[src/rtl/cpu_pkg.sv]
// Shared encodings for the ID-stage hazard logic and the result-latency helper
// used to preload the per-register scoreboard counters.
package cpu_pkg;

  typedef enum logic [1:0] {
    KIND_ALU  = 2'd0,
    KIND_LOAD = 2'd1,
    KIND_MUL  = 2'd2,
    KIND_NONE = 2'd3
  } kind_e;

  typedef enum logic [1:0] {
    CAUSE_NONE    = 2'd0,
    CAUSE_RAW     = 2'd1,
    CAUSE_WAW     = 2'd2,
    CAUSE_MULBUSY = 2'd3
  } cause_e;

  // Countdown value loaded into a destination tracker when its producer issues.
  function automatic int latency(input logic [1:0] kind, input int mem_lat,
                                 input int mul_lat, input int early_extra);
    case (kind)
      KIND_LOAD: latency = mem_lat - 1 + early_extra;
      KIND_MUL:  latency = mul_lat - 1 + early_extra;
      default:   latency = 0;
    endcase
  endfunction

endpackage

[src/rtl/hazard_scoreboard_entry.sv]
// One scoreboard slot: a loadable down-counter that saturates at zero.
module sb_entry #(
  parameter int W = 3
) (
  input  logic         clk,
  input  logic         reset,
  input  logic         load,
  input  logic [W-1:0] value,
  output logic [W-1:0] count
);

  always_ff @(posedge clk or negedge reset) begin
    if (!reset)
      count <= '0;
    else if (load)
      count <= value;
    else if (count != '0)
      count <= count - W'(1);
  end

endmodule

[src/rtl/hazard_scoreboard.sv]
// ID-stage hazard detector: per-register countdown scoreboard for load/mul
// results, early-consumer penalties, WAW protection and multiplier busy stalls.
module hazard_scoreboard
  import cpu_pkg::*;
#(
  parameter int MEM_LAT     = 2,
  parameter int MUL_LAT     = 4,
  parameter int EARLY_EXTRA = 1
) (
  input  logic       clk,
  input  logic       reset,
  input  logic       id_valid,
  input  logic [4:0] id_rs,
  input  logic [4:0] id_rt,
  input  logic       id_use_rs,
  input  logic       id_use_rt,
  input  logic       id_early,
  input  logic [4:0] id_rd,
  input  logic [1:0] id_kind,
  output logic       stall,
  output logic [1:0] stall_cause,
  output logic       mul_busy
);

  localparam int MAX_LAT = ((MEM_LAT > MUL_LAT) ? MEM_LAT : MUL_LAT) + EARLY_EXTRA;
  localparam int CW      = (MAX_LAT > 1) ? $clog2(MAX_LAT) : 1;

  localparam logic [CW-1:0] EE_C      = CW'(EARLY_EXTRA);
  localparam logic [CW-1:0] BUSY_INIT = CW'(MUL_LAT - 1);

  logic [CW-1:0] cnt [32];
  logic [CW-1:0] new_val;
  logic [CW-1:0] rs_cnt;
  logic [CW-1:0] rt_cnt;
  logic [CW-1:0] rd_cnt;
  logic [CW-1:0] busy_cnt;
  logic          writes;
  logic          raw_rs;
  logic          raw_rt;
  logic          raw;
  logic          waw;
  logic          mul_conflict;
  logic          issue;

  // Register 0 is hardwired; it never carries a pending result.
  assign cnt[0] = '0;

  for (genvar i = 1; i < 32; i++) begin : g_entry
    logic load;
    assign load = issue && writes && (id_rd == 5'(i));
    sb_entry #(.W(CW)) u_entry (
      .clk   (clk),
      .reset (reset),
      .load  (load),
      .value (new_val),
      .count (cnt[i])
    );
  end

  assign new_val = CW'(latency(id_kind, MEM_LAT, MUL_LAT, EARLY_EXTRA));
  assign writes  = (id_rd != 5'd0) && (id_kind != KIND_NONE);
  assign rs_cnt  = cnt[id_rs];
  assign rt_cnt  = cnt[id_rt];
  assign rd_cnt  = cnt[id_rd];

  // Late consumers tolerate EARLY_EXTRA leftover cycles; ID-stage consumers need zero.
  assign raw_rs = id_use_rs && (id_rs != 5'd0) &&
                  ((rs_cnt > EE_C) || (id_early && (rs_cnt != '0)));
  assign raw_rt = id_use_rt && (id_rt != 5'd0) &&
                  ((rt_cnt > EE_C) || (id_early && (rt_cnt != '0)));
  assign raw    = raw_rs || raw_rt;

  assign waw          = writes && (rd_cnt > new_val);
  assign mul_conflict = (id_kind == KIND_MUL) && mul_busy;

  assign stall = id_valid && (raw || waw || mul_conflict);
  assign issue = id_valid && !stall;

  always_comb begin
    stall_cause = CAUSE_NONE;
    if (stall) begin
      if (raw)
        stall_cause = CAUSE_RAW;
      else if (waw)
        stall_cause = CAUSE_WAW;
      else
        stall_cause = CAUSE_MULBUSY;
    end
  end

  // The multiplier is not pipelined: one operation occupies it for MUL_LAT cycles.
  always_ff @(posedge clk or negedge reset) begin
    if (!reset)
      busy_cnt <= '0;
    else if (issue && (id_kind == KIND_MUL))
      busy_cnt <= BUSY_INIT;
    else if (busy_cnt != '0)
      busy_cnt <= busy_cnt - CW'(1);
  end

  assign mul_busy = (busy_cnt != '0);

endmodule

[config.mk]
export PLATFORM = asap7
export DESIGN_NAME = hazard_scoreboard
export DESIGN_NICKNAME = d
export VERILOG_FILES = /design/src/rtl/cpu_pkg.sv /design/src/rtl/hazard_scoreboard_entry.sv /design/src/rtl/hazard_scoreboard.sv
export SDC_FILE = /design/constraint.sdc
export NUM_CORES = 1
export LEC_CHECK = 0
export BUFFER_PORTS_ARGS = -buffer_cell BUFx2_ASAP7_75t_R
export CORE_MARGIN = 1
export CORE_UTILIZATION = 68
export CORNER = BC
export CTS_BUF_LIST = BUFx16f_ASAP7_75t_R
export DETAILED_ROUTE_END_ITERATION = 8
export GPL_ROUTABILITY_DRIVEN = 0
export PLACE_DENSITY = 0.88
export SLEW_MARGIN = 20
export SYNTH_ARGS = -nofsm -noshare
export SYNTH_HDL_FRONTEND = slang
export SYNTH_HIERARCHICAL = 1
export SYNTH_MINIMUM_KEEP_SIZE = 0
export SYNTH_SLANG_ARGS = --single-unit
[constraint.sdc]
# times in ps, capacitances in fF
create_clock -name clk -period 1080 [get_ports clk]
set_input_delay 216 -clock clk [delete_from_list [all_inputs] [get_ports clk]]
set_output_delay 216 -clock clk [all_outputs]
set_load 0.5 [all_outputs]
==> results of run 1 <==
[kinds of logic (layout without fill, tap and decap cells)]
family / after synthesis / count (layout) / share of synthesized area [%]
compound gates: 338 / 338 / 34.09
simple gates: 251 / 251 / 20.32
buf+inv: 224 / 224 / 12.70
xor+xnor: 1 / 1 / 0.1388
other cells: 33 / 127 / 1.250
flops: 96 / 96 / 31.50
[cell usage after synthesis (all sizes together), types with 3 or more instances]
library cell  instances  area share, %
AOI21                 5           0.50
OA211               130             13
AO21                114            9.4
AO32                  3           0.30
OA21                 10           0.88
AND4                 22            2.0
AO221                13            1.7
NAND2                59            4.5
INV                 180            9.2
TIEHI                32            1.2
AND2                 26            2.0
BUF                  44            3.5
OR2                  10           0.76
OR4                  16            1.4
NOR2                  9           0.68
DFFASRHQN            96             32
AND3                 43            3.3
AOI22                 3           0.38
OAI21                 5           0.50
OA22                 31            3.9
AND5                 24            2.4
OA33                 14            1.8
OR3                  38            2.9
[per-stage QoR]
| stage | setup WS (ps) | hold slack [ps] |
|---|---|---|
| floorplan | 425.4 | 38.48 |
| CTS | 307.3 | 40.41 |
| detailed placement | 307.4 | 40.10 |
| global route | 289.2 | 41.30 |
| finish | 293.5 | 40.18 |
| global placement | 310.9 | 39.67 |
[per-layer routing]
| layer | wire [um] | vias up | global-route usage, % |
|---|---|---|---|
| M5 | 105 | 7 | 4.216 |
| M2 | 767 | 5059 | 33.16 |
| M3 | 1338 | 1124 | 29.45 |
| M4 | 509 | 118 | 3.967 |
| M7 | 5 | - | 0 |
| M6 | 3 | 2 | 0 |
| M1 | - | 3450 | - |
[final cells by class]
type / count / area, um2
Tap cell: 94 / 2.741
Timing Repair Buffer: 28 / 2.070
Tie cell: 127 / 5.555
Inverter: 180 / 10.60
Fill cell: 873 / 40.71
Sequential cell: 96 / 36.39
Multi-Input combinational cell: 590 / 63.01
Clock buffer: 9 / 2.887
Clock inverter: 7 / 0.4957
[power by group through the flow]
stage          Clock, uW  Combinational (uW)  Sequential (uW)
2_1_floorplan          0                56.7             81.4
3_3_place_gp           0                64.7             81.8
3_5_place_dp           0                64.8             81.8
4_1_cts              135                65.0             80.3
5_1_grt              140                68.5             80.2
6_report             134                66.5             80.2
[worst max-delay path, cell delays in order]
cell and delay, ps:
BUFx2_ASAP7_75t_R 54, BUFx3_ASAP7_75t_R 53, NAND2x1_ASAP7_75t_R 21, OA211x2_ASAP7_75t_R 22
OA33x2_ASAP7_75t_R 20, AND4x1_ASAP7_75t_R 24, OA21x2_ASAP7_75t_R 18, OA221x2_ASAP7_75t_R 21
OA21x2_ASAP7_75t_R 52, NOR3x1_ASAP7_75t_R 24, BUFx2_ASAP7_75t_R 18
[final timing paths]
path | endpoint | cells past startpoint
min in group asynchronous | g_entry[22].u_entry/count[1]$_DFFE_PN0P_ | 1
max in group asynchronous | g_entry[1].u_entry/count[1]$_DFFE_PN0P_ | 2
setup / recovery | stall_cause[1] | 11
setup reg to reg | g_entry[31].u_entry/count[0]$_DFFE_PN0P_ | 12
hold reg to reg | busy_cnt[2]$_DFFE_PN0P_ | 1
hold / removal | busy_cnt[2]$_DFFE_PN0P_ | 1
[sequential cells by signal (all words and copies together), names as in the netlist]
name / cells
busy_cnt: 3
g_entry.u_entry/count: 93
==> results.md, run 1 <==
STA:
- The maximum operating frequency is 1.272 GHz.
- Headroom to the max-slew limit came out at 42.08%.
- The total of endpoints with negative setup slack in the final report is 0.
- The number of failing hold endpoints at the final stage was 0.
- The largest clock skew in the final design is 6.523 ps.
- The number of slew-limit violations in the final report is 0.
- Setup repair after global routing left no endpoint under its margin.
- The accumulated negative setup slack is 0 ps.
- The time the worst path needs with I/O delays and setup is 786.5 ps.
- For the pin with the worst max-slew slack, the measured transition is 185.3 ps.
- After layout, the worst path uses 72.82% of the clock period.

Synthesis:
- The post-synthesis cell count is 943.
- In the synthesized netlist the async set-or-reset flop fraction comes to 100.0%.
- Among all flip-flop cells after synthesis, the most frequent one is DFFASRHQNx1_ASAP7_75t_R.
- The mapped netlist covers 115.5 um2.
- The synthesized netlist contains 44 unique library cells.
- During synthesis, Yosys emitted a total of 63 warnings.
- The synthesized design contains 96 register bits.
- Sequential cells were found to cover 31.50% of the synthesized design area.
- The synthesized area per cell is 0.1225 um2.

Floorplan:
- The width of the chip is 15.03 um.
- In this run the standard cell core region covers 164.5 um2.
- The area of the die is 226.0 um2.
- The count of boundary I/O pins is 27.
- The overall die height is 15.03 um.
- The standard-cell row count is 47.
- The starting density of the core is 70.24%.

Power and ir drop:
- Net switching is 35.36% of the power.
- The internal power is 181.5 uW.
- Summed over all nets, the switching power comes to 99.34 uW.
- In this run, flip-flops and latches consume 28.6% of the power.
- Across the VDD grid, the largest voltage drop is 1.406 mV.
- The part of the power in the clock network is 47.8%.
- Power comes to 280.9 uW.
- The analysis attributes to cell leakage a power of 0.07673 uW.
- The fraction of power consumed by combinational cells is 23.7%.
- The power density of the placed cells is 2270 nW/um2.

Critical path:
- STA classifies the critical path endpoint as an output port.
- The critical path is of the in -> out type.
- Data on the critical path is required at its endpoint by 864 ps.
- Of all nets on the critical path, the largest fanout is 45.
- Data arrives at the worst endpoint at 570 ps.
- The launch point of the critical path is id_rd[1].
- Setup slack on the worst reg-to-reg path comes out at 704 ps.
- STA classifies the critical path startpoint as a primary input.
- The reg-to-reg startpoint is g_entry[24].u_entry/count[1]$_DFFE_PN0P_.

Layout:
- The repair_antennas step left the layout with diodes totalling 0.
- The fraction of final layout cells sized beyond drive strength 1 is 44.17%.
- The final instance area is 123.8 um2.
- Once layout is complete, the utilization of the core stands at 75.25%.
- The top cell types in the final layout, fill and taps aside, are 130 x OA211x2_ASAP7_75t_R, 96 x INVx2_ASAP7_75t_R, 96 x DFFASRHQNx1_ASAP7_75t_R, 96 x TIEHIx1_ASAP7_75t_R, 62 x AO21x2_ASAP7_75t_R.
- The library cell used most frequently in the layout, excluding fill and tap cells, is OA211x2_ASAP7_75t_R.
- The number of nets in the finished design is 1055.
- From synthesis to final layout, the design area changed by 7.131%.
- The post-layout instance count excluding filler cells is 1131.

Route:
- The first routing iteration left 351 violations.
- The post-detailed-route via-to-cell ratio is 8.630.
- The total DRC errors in the routed layout is 0.
- The detailed router placed 9760 vias in this run.
- Dividing the detail-routed wire length by the instance count gives 2.412 um.
- The number of optimization iterations in the first detailed-route pass is 5.
- The total wire length after detailed routing is 2728 um.
- Once detail routing completed, the nets flagged for antenna violations numbered 0.

CTS:
- The H-tree depth reported by CTS is 3.
- In this run, post-CTS repair resized a total of 0 instances.
- The clock latency on the worst-skew pair is 43 ps.
- The maximum buffer depth of the clock tree is 2.
- Once the clock tree was built, the setup fixing pass inserted 0 buffers.
- The post-cts hold buffer count is 0.
- For this design, the sink count on the clock tree is 96.
- After clock tree synthesis, the clock-pin slew on the worst setup and hold paths is 10 ps.
- TritonCTS built the clock tree.
- The root buffer cell chosen for the clock tree is BUFx16f_ASAP7_75t_R.
- The number of buffers created by CTS is 9.

Placed design:
- The number of cells after detailed placement is 1115.
- The number of buffer cells added on primary ports is 26.
- The post-place instance area is 120.4 um2.
- Detailed placement finished with a half-perimeter wire length of 1947 um.

Global routing:
- In the global route stage, overall resource usage came out at 14.49%.
- The pin count of the biggest net entering global routing is 54.
- The remaining global-route overflow is 0.
- The first global-routing pass estimated 4206 um of wire.
- The via count of the first global-routing pass is 8238.

Min path:
- The beginning of the worst hold path is busy_cnt[2]$_DFFE_PN0P_.
- The worst hold path belongs to the class reg -> reg.

Run status:
- The run finished with clean final reports.

Run:
- The number of violations of the max-capacitance limit is 0.
No activity file was read; power rests on OpenSTA's default activity.
==> run 2: changes to the inputs <==
--- a/config.mk
+++ b/config.mk
@@ -5,14 +5,15 @@
 export SDC_FILE = /design/constraint.sdc
 export NUM_CORES = 1
 export LEC_CHECK = 0
+export ABC_AREA = 1
 export BUFFER_PORTS_ARGS = -buffer_cell BUFx2_ASAP7_75t_R
 export CORE_MARGIN = 1
-export CORE_UTILIZATION = 68
+export CORE_UTILIZATION = 58
 export CORNER = BC
 export CTS_BUF_LIST = BUFx16f_ASAP7_75t_R
 export DETAILED_ROUTE_END_ITERATION = 8
 export GPL_ROUTABILITY_DRIVEN = 0
-export PLACE_DENSITY = 0.88
+export PLACE_DENSITY = 0.8
 export SLEW_MARGIN = 20
 export SYNTH_ARGS = -nofsm -noshare
 export SYNTH_HDL_FRONTEND = slang
==> constraint.sdc (replaced) <==
# times in ps, capacitances in fF
create_clock -name clk -period 686 [get_ports clk]
set_input_delay 137.2 -clock clk [delete_from_list [all_inputs] [get_ports clk]]
set_output_delay 137.2 -clock clk [all_outputs]
set_load 0.5 [all_outputs]
==> results.md, run 2 <==
Floorplan:
- The overall die height is 18.15 um.
- For this design the top-level I/O count stands at 27.
- The area of the die is 329.6 um2.
- Measured along the x axis, the die boundary spans 18.15 um.
- In this run the core area contains 59 standard-cell rows.
- The starting density of the core is 59.04%.
- The area of the placeable core is 256.3 um2.

Min path:
- The path with the worst hold slack has its endpoint at busy_cnt[2]$_DFFE_PN0P_.
- Along the worst hold path, the cell count comes to 1.
- The beginning of the worst hold path is busy_cnt[2]$_DFFE_PN0P_.
- The tightest min-delay check is of the reg -> reg type.

Critical path:
- The logic depth of the worst register-to-register path is 17.
- For flop-to-flop paths, the worst setup slack is 267 ps.
- The worst path arrival time is 436 ps.
- The setup path with the least slack is of type in -> out.
- The worst setup path is captured at an output port.
- The capturing point of the worst reg2reg path is g_entry[23].u_entry/count[1]$_DFFE_PN0P_.
- At the worst endpoint, the required time is 549 ps.
- The category of the worst setup path launch point is a primary input.
- The peak fanout along the critical path is 44.
- The reg-to-reg startpoint is g_entry[28].u_entry/count[1]$_DFFE_PN0P_.

CTS:
- The library cell used as clock root buffer is BUFx16f_ASAP7_75t_R.
- The post-cts hold buffer count is 0.
- TritonCTS created 9 clock buffers.
- The clock tree synthesis step divided the H-tree into 3 levels.
- The clock slew seen by the registers of the worst setup and hold paths is 13 ps.
- The maximum buffer depth of the clock tree is 2.
- The number of clock sinks is 96.
- The CTS tree is done.
- Post-CTS timing repair inserted 0 buffers for setup.
- Gates resized during post-CTS repair numbered 0.
- The clock reaches the later pin of the worst-skew pair after 40 ps.

Route:
- The mean routed wirelength per cell is 1.986 um.
- The detailed router put a total of 1094 um of wire on M2.
- Dividing the detail-routed via count by the number of cells gives 6.843.
- The final route contains 10400 vias.
- The total DRC errors in the routed layout is 0.
- The routed length on M3 is 1510 um.
- The residual antenna-violating net count after detailed routing is 0.
- For this block, the initial DRC count from the detailed router was 168.
- For this block, the routed nets add up to 3018 um of wire.
- The M4 routed wirelength is 357 um.
- The first TritonRoute pass finished after 5 iterations.

Layout:
- Leaving out fill and tap cells, the most frequent cell in the layout is NAND2x1_ASAP7_75t_R.
- The register with the most flip-flops in the layout has 93 of them.
- The growth of design area from synthesis to finish is 6.570%.
- The filler cell count in the final layout is 1404.
- The post-layout instance count excluding filler cells is 1520.
- The net count of the finished layout is 1420.
- For this run, the share of the core covered by cells in the final layout is 62.92%.
- Counting flops per register, the top entry is g_entry.u_entry/count.
- The post-route netlist has 23.47% of its cells at a drive strength greater than 1.
- The largest registers in the layout are g_entry.u_entry/count: 93 flops, busy_cnt: 3 flops.
- The number of antenna diodes in the final layout is 0.
- Leaving out fill and tap cells, the most frequent cells in the layout are 257 x NAND2x1_ASAP7_75t_R, 169 x INVx1_ASAP7_75t_R, 108 x AOI21x1_ASAP7_75t_R.

Synthesis:
- The post-synthesis instance area is 151.4 um2.
- Dividing the synthesized area by the synthesized cell count gives 0.1165 um2.
- In the synthesized netlist the async set-or-reset flop fraction comes to 100.0%.
- Of the post-synthesis cell area, the dominant cell type holds 24.04%.
- During synthesis, Yosys emitted a total of 63 warnings.
- By area the synthesized netlist is led by DFFASRHQNx1_ASAP7_75t_R 24%, NAND2x1_ASAP7_75t_R 15%, AOI21x1_ASAP7_75t_R 8.3%, OAI21x1_ASAP7_75t_R 7.6%, NAND2x2_ASAP7_75t_R 6.1%.
- In this run, synthesis produced a sequential element count of 96.
- The most common cell in the synthesized netlist is NAND2x1_ASAP7_75t_R.
- The main flop type after synthesis is DFFASRHQNx1_ASAP7_75t_R.
- After synthesis, the netlist uses 36 different library cells.
- Counting every instance in the synthesized netlist gives 1299.
- The synthesized design spends more area on one cell type than any other, namely DFFASRHQNx1_ASAP7_75t_R.
- In the synthesized netlist, the cells that appear most often are 257 x NAND2x1_ASAP7_75t_R, 169 x INVx1_ASAP7_75t_R, 108 x AOI21x1_ASAP7_75t_R.
- The share of synthesized area occupied by flip-flops and latches is 24.04%.

Placed design:
- Once detailed placement completed, the half-perimeter wirelength came to 2371 um.
- Buffers placed on the I/O ports in this run total 26.
- Including well taps, the total number of placed cells is 1504.

Global routing:
- The first global-routing pass estimated 4807 um of wire.
- The overall track demand over capacity in global routing is 11.45%.
- The pin count of the biggest net entering global routing is 54.
- The via count of the first global-routing pass came to 9464.
- The remaining global-route overflow is 0.

Power and ir drop:
- The completed layout was analyzed and its total power is 1399 uW.
- The leakage power figure is 0.08937 uW.
- VDD sags by at most 3.005 mV.
- The power density of the placed cells is 8673 nW/um2.

STA:
- The time the worst path needs with I/O delays and setup is 573.1 ps.
- The slew of the pin with the lowest slew margin is 186.8 ps.
- The total of endpoints with negative setup slack in the final report is 0.
- In the final timing run, aggregate negative setup slack is 0 ps.
- The worst pin sits at a relative slew slack of 41.61%.
- Setup repair after global routing left no endpoint under its margin.
- The number of failing hold endpoints at the final stage is 0.
- Of the available clock period, the critical path in the final layout requires 83.54%.
- The largest clock skew in the final design is 4.893 ps.
- Derived from the worst setup path, the maximum achievable clock frequency is 1.745 GHz.
- The number of slew-limit violations in the final report is 0.

Run:
- The number of violations of the max-capacitance limit is 0.

Run status:
- The run finished with clean final reports.
run 2: area by class of cell:
class / count / area [um2] / share of cell area (%)
multi-input combinational: 830 / 91.68 / 56.84
sequential: 96 / 36.39 / 22.56
inverter: 301 / 17.88 / 11.08
tie: 127 / 5.555 / 3.444
tap: 118 / 3.441 / 2.133
clock buffer: 9 / 2.887 / 1.790
timing repair buffer: 32 / 2.420 / 1.500
clock inverter: 7 / 1.050 / 0.6508
run 2: how the worst max path moves through the flow:
stage	startpoint	end	slack [ps]
floorplan	id_rd[1]	stall_cause[1]	216
global placement	id_rs[0]	g_entry[10].u_entry/count[1]$_DFFE_PN0P_	114
detailed placement	id_rd[0]	g_entry[23].u_entry/count[1]$_DFFE_PN0P_	110
CTS	id_rd[0]	stall_cause[0]	118
global route	id_rd[0]	stall_cause[0]	104
finish	id_rd[0]	stall_cause[0]	113
run 2: power by group:
group / internal (uW) / switching (uW) / total (uW) / leakage [uW]
Combinational: 277 / 537 / 814 / 0.0758
Clock: 126 / 95.8 / 222 / 0.00342
Sequential: 251 / 113 / 364 / 0.0102
run 2: cell families after synthesis:
kind of cell / count (synthesis) / share of synthesized area [%]
buffers and inverters: 340 / 14.43
AND/OR/NAND/NOR: 519 / 36.08
AO/OA/AOI/OAI: 310 / 24.39
other: 33 / 0.9537
XOR/XNOR: 1 / 0.1060
flip-flops: 96 / 24.04
run 2: per-layer routing:
layer	global-route usage, %	share of wire (%)	vias up
M1	-	-	4026
M2	27.43	36	5719
M3	23.42	50	616
M4	2.784	12	40
M5	2.134	1.9	0
M6	0	0	0
M7	0	0	-
run 2: per-stage QoR:
| stage | cell area, um2 | hold slack (ps) | worst slack (ps) |
|---|---|---|---|
| finish | 161.3 | 37.33 | 112.9 |
| detailed placement | 157.4 | 36.96 | 110.2 |
| global route | 161.3 | 39.15 | 103.6 |
| global placement | 157.4 | 36.94 | 114.4 |
| floorplan | 155.5 | 35.60 | 215.7 |
| CTS | 161.3 | 37.18 | 117.8 |
run 2: worst max-delay path, cell delays in order:
cell and delay [ps]:
BUFx2_ASAP7_75t_R 16, BUFx3_ASAP7_75t_R 53, NOR2x1_ASAP7_75t_R 54, NAND2x1_ASAP7_75t_R 20
NAND2x1_ASAP7_75t_R 9, OAI21x1_ASAP7_75t_R 10, NAND2x1_ASAP7_75t_R 9, OAI21x1_ASAP7_75t_R 14
NAND2x1_ASAP7_75t_R 10, OAI21x1_ASAP7_75t_R 11, AOI21x1_ASAP7_75t_R 16, NOR3x2_ASAP7_75t_R 18
NOR2x1_ASAP7_75t_R 16, OA21x2_ASAP7_75t_R 17, BUFx2_ASAP7_75t_R 13
==> run 3: changes to the inputs <==
==> constraint.sdc (replaced) <==
# times in ps, capacitances in fF
create_clock -name clk -period 490 [get_ports clk]
set_input_delay 98 -clock clk [delete_from_list [all_inputs] [get_ports clk]]
set_output_delay 98 -clock clk [all_outputs]
set_load 0.5 [all_outputs]
==> results.md, run 3 (synthesized netlist as in run 2, its figures left out) <==
CTS:
- Clock tree synthesis inserted a total of 9 buffers.
- In this run the number of H-tree levels came out at 3.
- The post-cts gate resize count is 0.
- TritonCTS built the clock tree.
- Clock latency on the worst-skew pair, taken at its later pin, is 40 ps.
- Buffers inserted to repair hold after CTS numbered 0.
- Clock tree synthesis selected as its root buffer the cell BUFx16f_ASAP7_75t_R.
- The number of clock sinks is 96.
- No sink is reached through more buffers than the 2 on the longest clock path.
- Clock-pin slew was measured on the worst setup and hold paths at 13 ps.
- The number of setup buffers added after CTS is 0.

STA:
- The accumulated negative setup slack is 0 ps.
- After layout, the minimum clock period comes to 467.8 ps.
- In the finished design, the share of the clock period the worst path needs comes to 95.48%.
- On the final layout, the worst hold slack is 37.14 ps.
- The number of slew-limit violations in the final report is 0.
- Headroom to the max-slew limit came out at 40.18%.
- The total of endpoints with negative setup slack in the final report is 0.
- Timing would allow up to 2.137 GHz.
- At the pin with the least slew margin, the transition time is 191.4 ps.
- The number of failing hold endpoints at the final stage is 0.
- The largest clock skew in the final design is 4.867 ps.
- Setup repair after global routing left no endpoint under its margin.

Placed design:
- The number of buffer cells added on primary ports is 26.
- The detailed placement HPWL is 2436 um.

Global routing:
- The global-route wire length before repair is 4914 um.
- The pin count of the biggest net entering global routing is 97.
- In the global route stage, overall resource usage came out at 11.77%.
- The remaining global-route overflow is 0.
- The via count of the first global-routing pass is 9523.

Run status:
- The run finished with clean final reports.

Route:
- The mean routed wirelength per cell is 2.014 um.
- The number of DRC violations after detailed-routing iteration 0 is 195.
- The first detailed-routing pass took 4 iterations.
- The total DRC errors in the routed layout is 0.
- The detailed router placed 10530 vias in this run.
- Using the TritonRoute via totals, the vias-per-cell ratio works out to 6.863.
- The total wire length after detailed routing is 3091 um.
- The residual antenna-violating net count after detailed routing is 0.

Layout:
- The number of inserted diodes is 0.
- The flip-flop count of the largest register after layout is 93.
- The library cell used most frequently in the layout, excluding fill and tap cells, is NAND2x1_ASAP7_75t_R.
- In the final layout, the registers with the most flip-flops are g_entry.u_entry/count: 93 flops, busy_cnt: 3 flops.
- Compared with the post-synthesis result, the final layout area differs by 7.812%.
- The register with the highest flop count is g_entry.u_entry/count.
- Leaving out fill and tap cells, the most frequent cells in the layout are 257 x NAND2x1_ASAP7_75t_R, 169 x INVx1_ASAP7_75t_R, 108 x AOI21x1_ASAP7_75t_R.
- At the end of the flow, the number of nets in the layout was 1435.
- In the final layout, the share of cells above drive strength 1 is 24.28%.

Floorplan:
- The count of boundary I/O pins is 27.
- The core region is 256.3 um2.
- The area of the die is 329.6 um2.
- The overall die height is 18.15 um.
- For this configuration, the core starts out at a cell density of 59.04%.
- After floorplanning, the core was divided into 59 placement rows.
- The width of the chip is 18.15 um.

Min path:
- The type of the tightest min-delay check is reg -> reg.

Critical path:
- STA puts the critical path data arrival time at 370 ps.
- The category of the worst setup path launch point is a primary input.
- The critical path endpoint category is an output port.
- Data on the critical path is required at its endpoint by 392 ps.
- Of all nets on the critical path, the largest fanout is 11.
- The startpoint-to-endpoint class of the critical path is in -> out.

Run:
- The number of violations of the max-capacitance limit is 0.

Power and ir drop:
- Power spread over the standard cell area amounts to 12110 nW/um2.
- In this run the static leakage power is 0.09093 uW.
- VDD sags by at most 4.806 mV.
==> run 3: changes by cell type in the layout (fill, tap and decap cells not counted), sizes merged <==
| cell | delta |
|---|---|
| BUF | +15 |
| CKINVDC | +1 |
| INV | -1 |
==> run 3: per-stage QoR <==
| stage | utilization (%) | setup slack, ps | cell area, um2 | instances | total power (uW) |
|---|---|---|---|---|---|
| final | 63.66 | 22.16 | 163.2 | 1535 | 1976 |
| after global routing | 63.66 | 15.31 | 163.2 | 1535 | 2041 |
| after CTS | 63.66 | 29.50 | 163.2 | 1535 | 1976 |
| after detailed placement | 61.99 | 31.74 | 158.9 | 1519 | 1653 |
| after global placement | 61.99 | 32.35 | 158.9 | 1519 | 1640 |
| after floorplan | - | 98.12 | 155.5 | 1393 | 1547 |
==> run 3: power by group <==
group / leakage [uW] / switching, uW / internal (uW) / total [uW]
combinational: 0.0772 / 752 / 391 / 1140
sequential: 0.0102 / 158 / 351 / 509
clock: 0.00354 / 144 / 179 / 324
total: 0.0909 / 1050 / 922 / 1980
==> run 3: final timing paths <==
kind | start | endpoint | slack [ps] | cells after the start
setup reg to reg | g_entry[21].u_entry/count[1]$_DFFE_PN0P_ | g_entry[25].u_entry/count[1]$_DFFE_PN0P_ | 126 | 18
hold reg to reg | busy_cnt[2]$_DFFE_PN0P_ | busy_cnt[2]$_DFFE_PN0P_ | 37 | 1
min in group asynchronous | reset | g_entry[9].u_entry/count[0]$_DFFE_PN0P_ | 78 | 2
max in group asynchronous | reset | g_entry[3].u_entry/count[2]$_DFFE_PN0P_ | 355 | 2
setup / recovery | id_rs[0] | stall_cause[1] | 22 | 16
hold / removal | busy_cnt[2]$_DFFE_PN0P_ | busy_cnt[2]$_DFFE_PN0P_ | 37 | 1
==> run 3: routing by layer <==
metal / wire [um] / vias up / track usage, %
M7: 0 / - / 0
M6: 0 / 0 / 0
M5: 73 / 0 / 2.618
M4: 336 / 52 / 1.848
M3: 1532 / 614 / 23.70
M2: 1149 / 5812 / 29.27
M1: - / 4056 / -
==> run 3: worst max-delay path: stages <==
cell                 delay, ps
BUFx2_ASAP7_75t_R           29
INVx3_ASAP7_75t_R           23
NAND2x1_ASAP7_75t_R         25
NOR2x1_ASAP7_75t_R          14
NOR2x1_ASAP7_75t_R          11
NAND2x1_ASAP7_75t_R         13
AOI21x1_ASAP7_75t_R         10
NAND2x1_ASAP7_75t_R         13
NOR2x1_ASAP7_75t_R           9
AOI21x1_ASAP7_75t_R         11
NAND2x1_ASAP7_75t_R         11
NAND2x1_ASAP7_75t_R         20
NOR3x2_ASAP7_75t_R          19
NOR2x1_ASAP7_75t_R          18
AND3x1_ASAP7_75t_R          24
BUFx2_ASAP7_75t_R           14
==> run 3: area by class of cell <==
class,instances,area [um2]
tie cells,127,5.555
fillers,1396,93.17
repair buffers,47,3.966
clock inverters,7,1.385
clock buffers,9,2.887
flip-flops and latches,96,36.39
inverters,301,17.88
multi-input cells,830,91.68
well taps,118,3.441
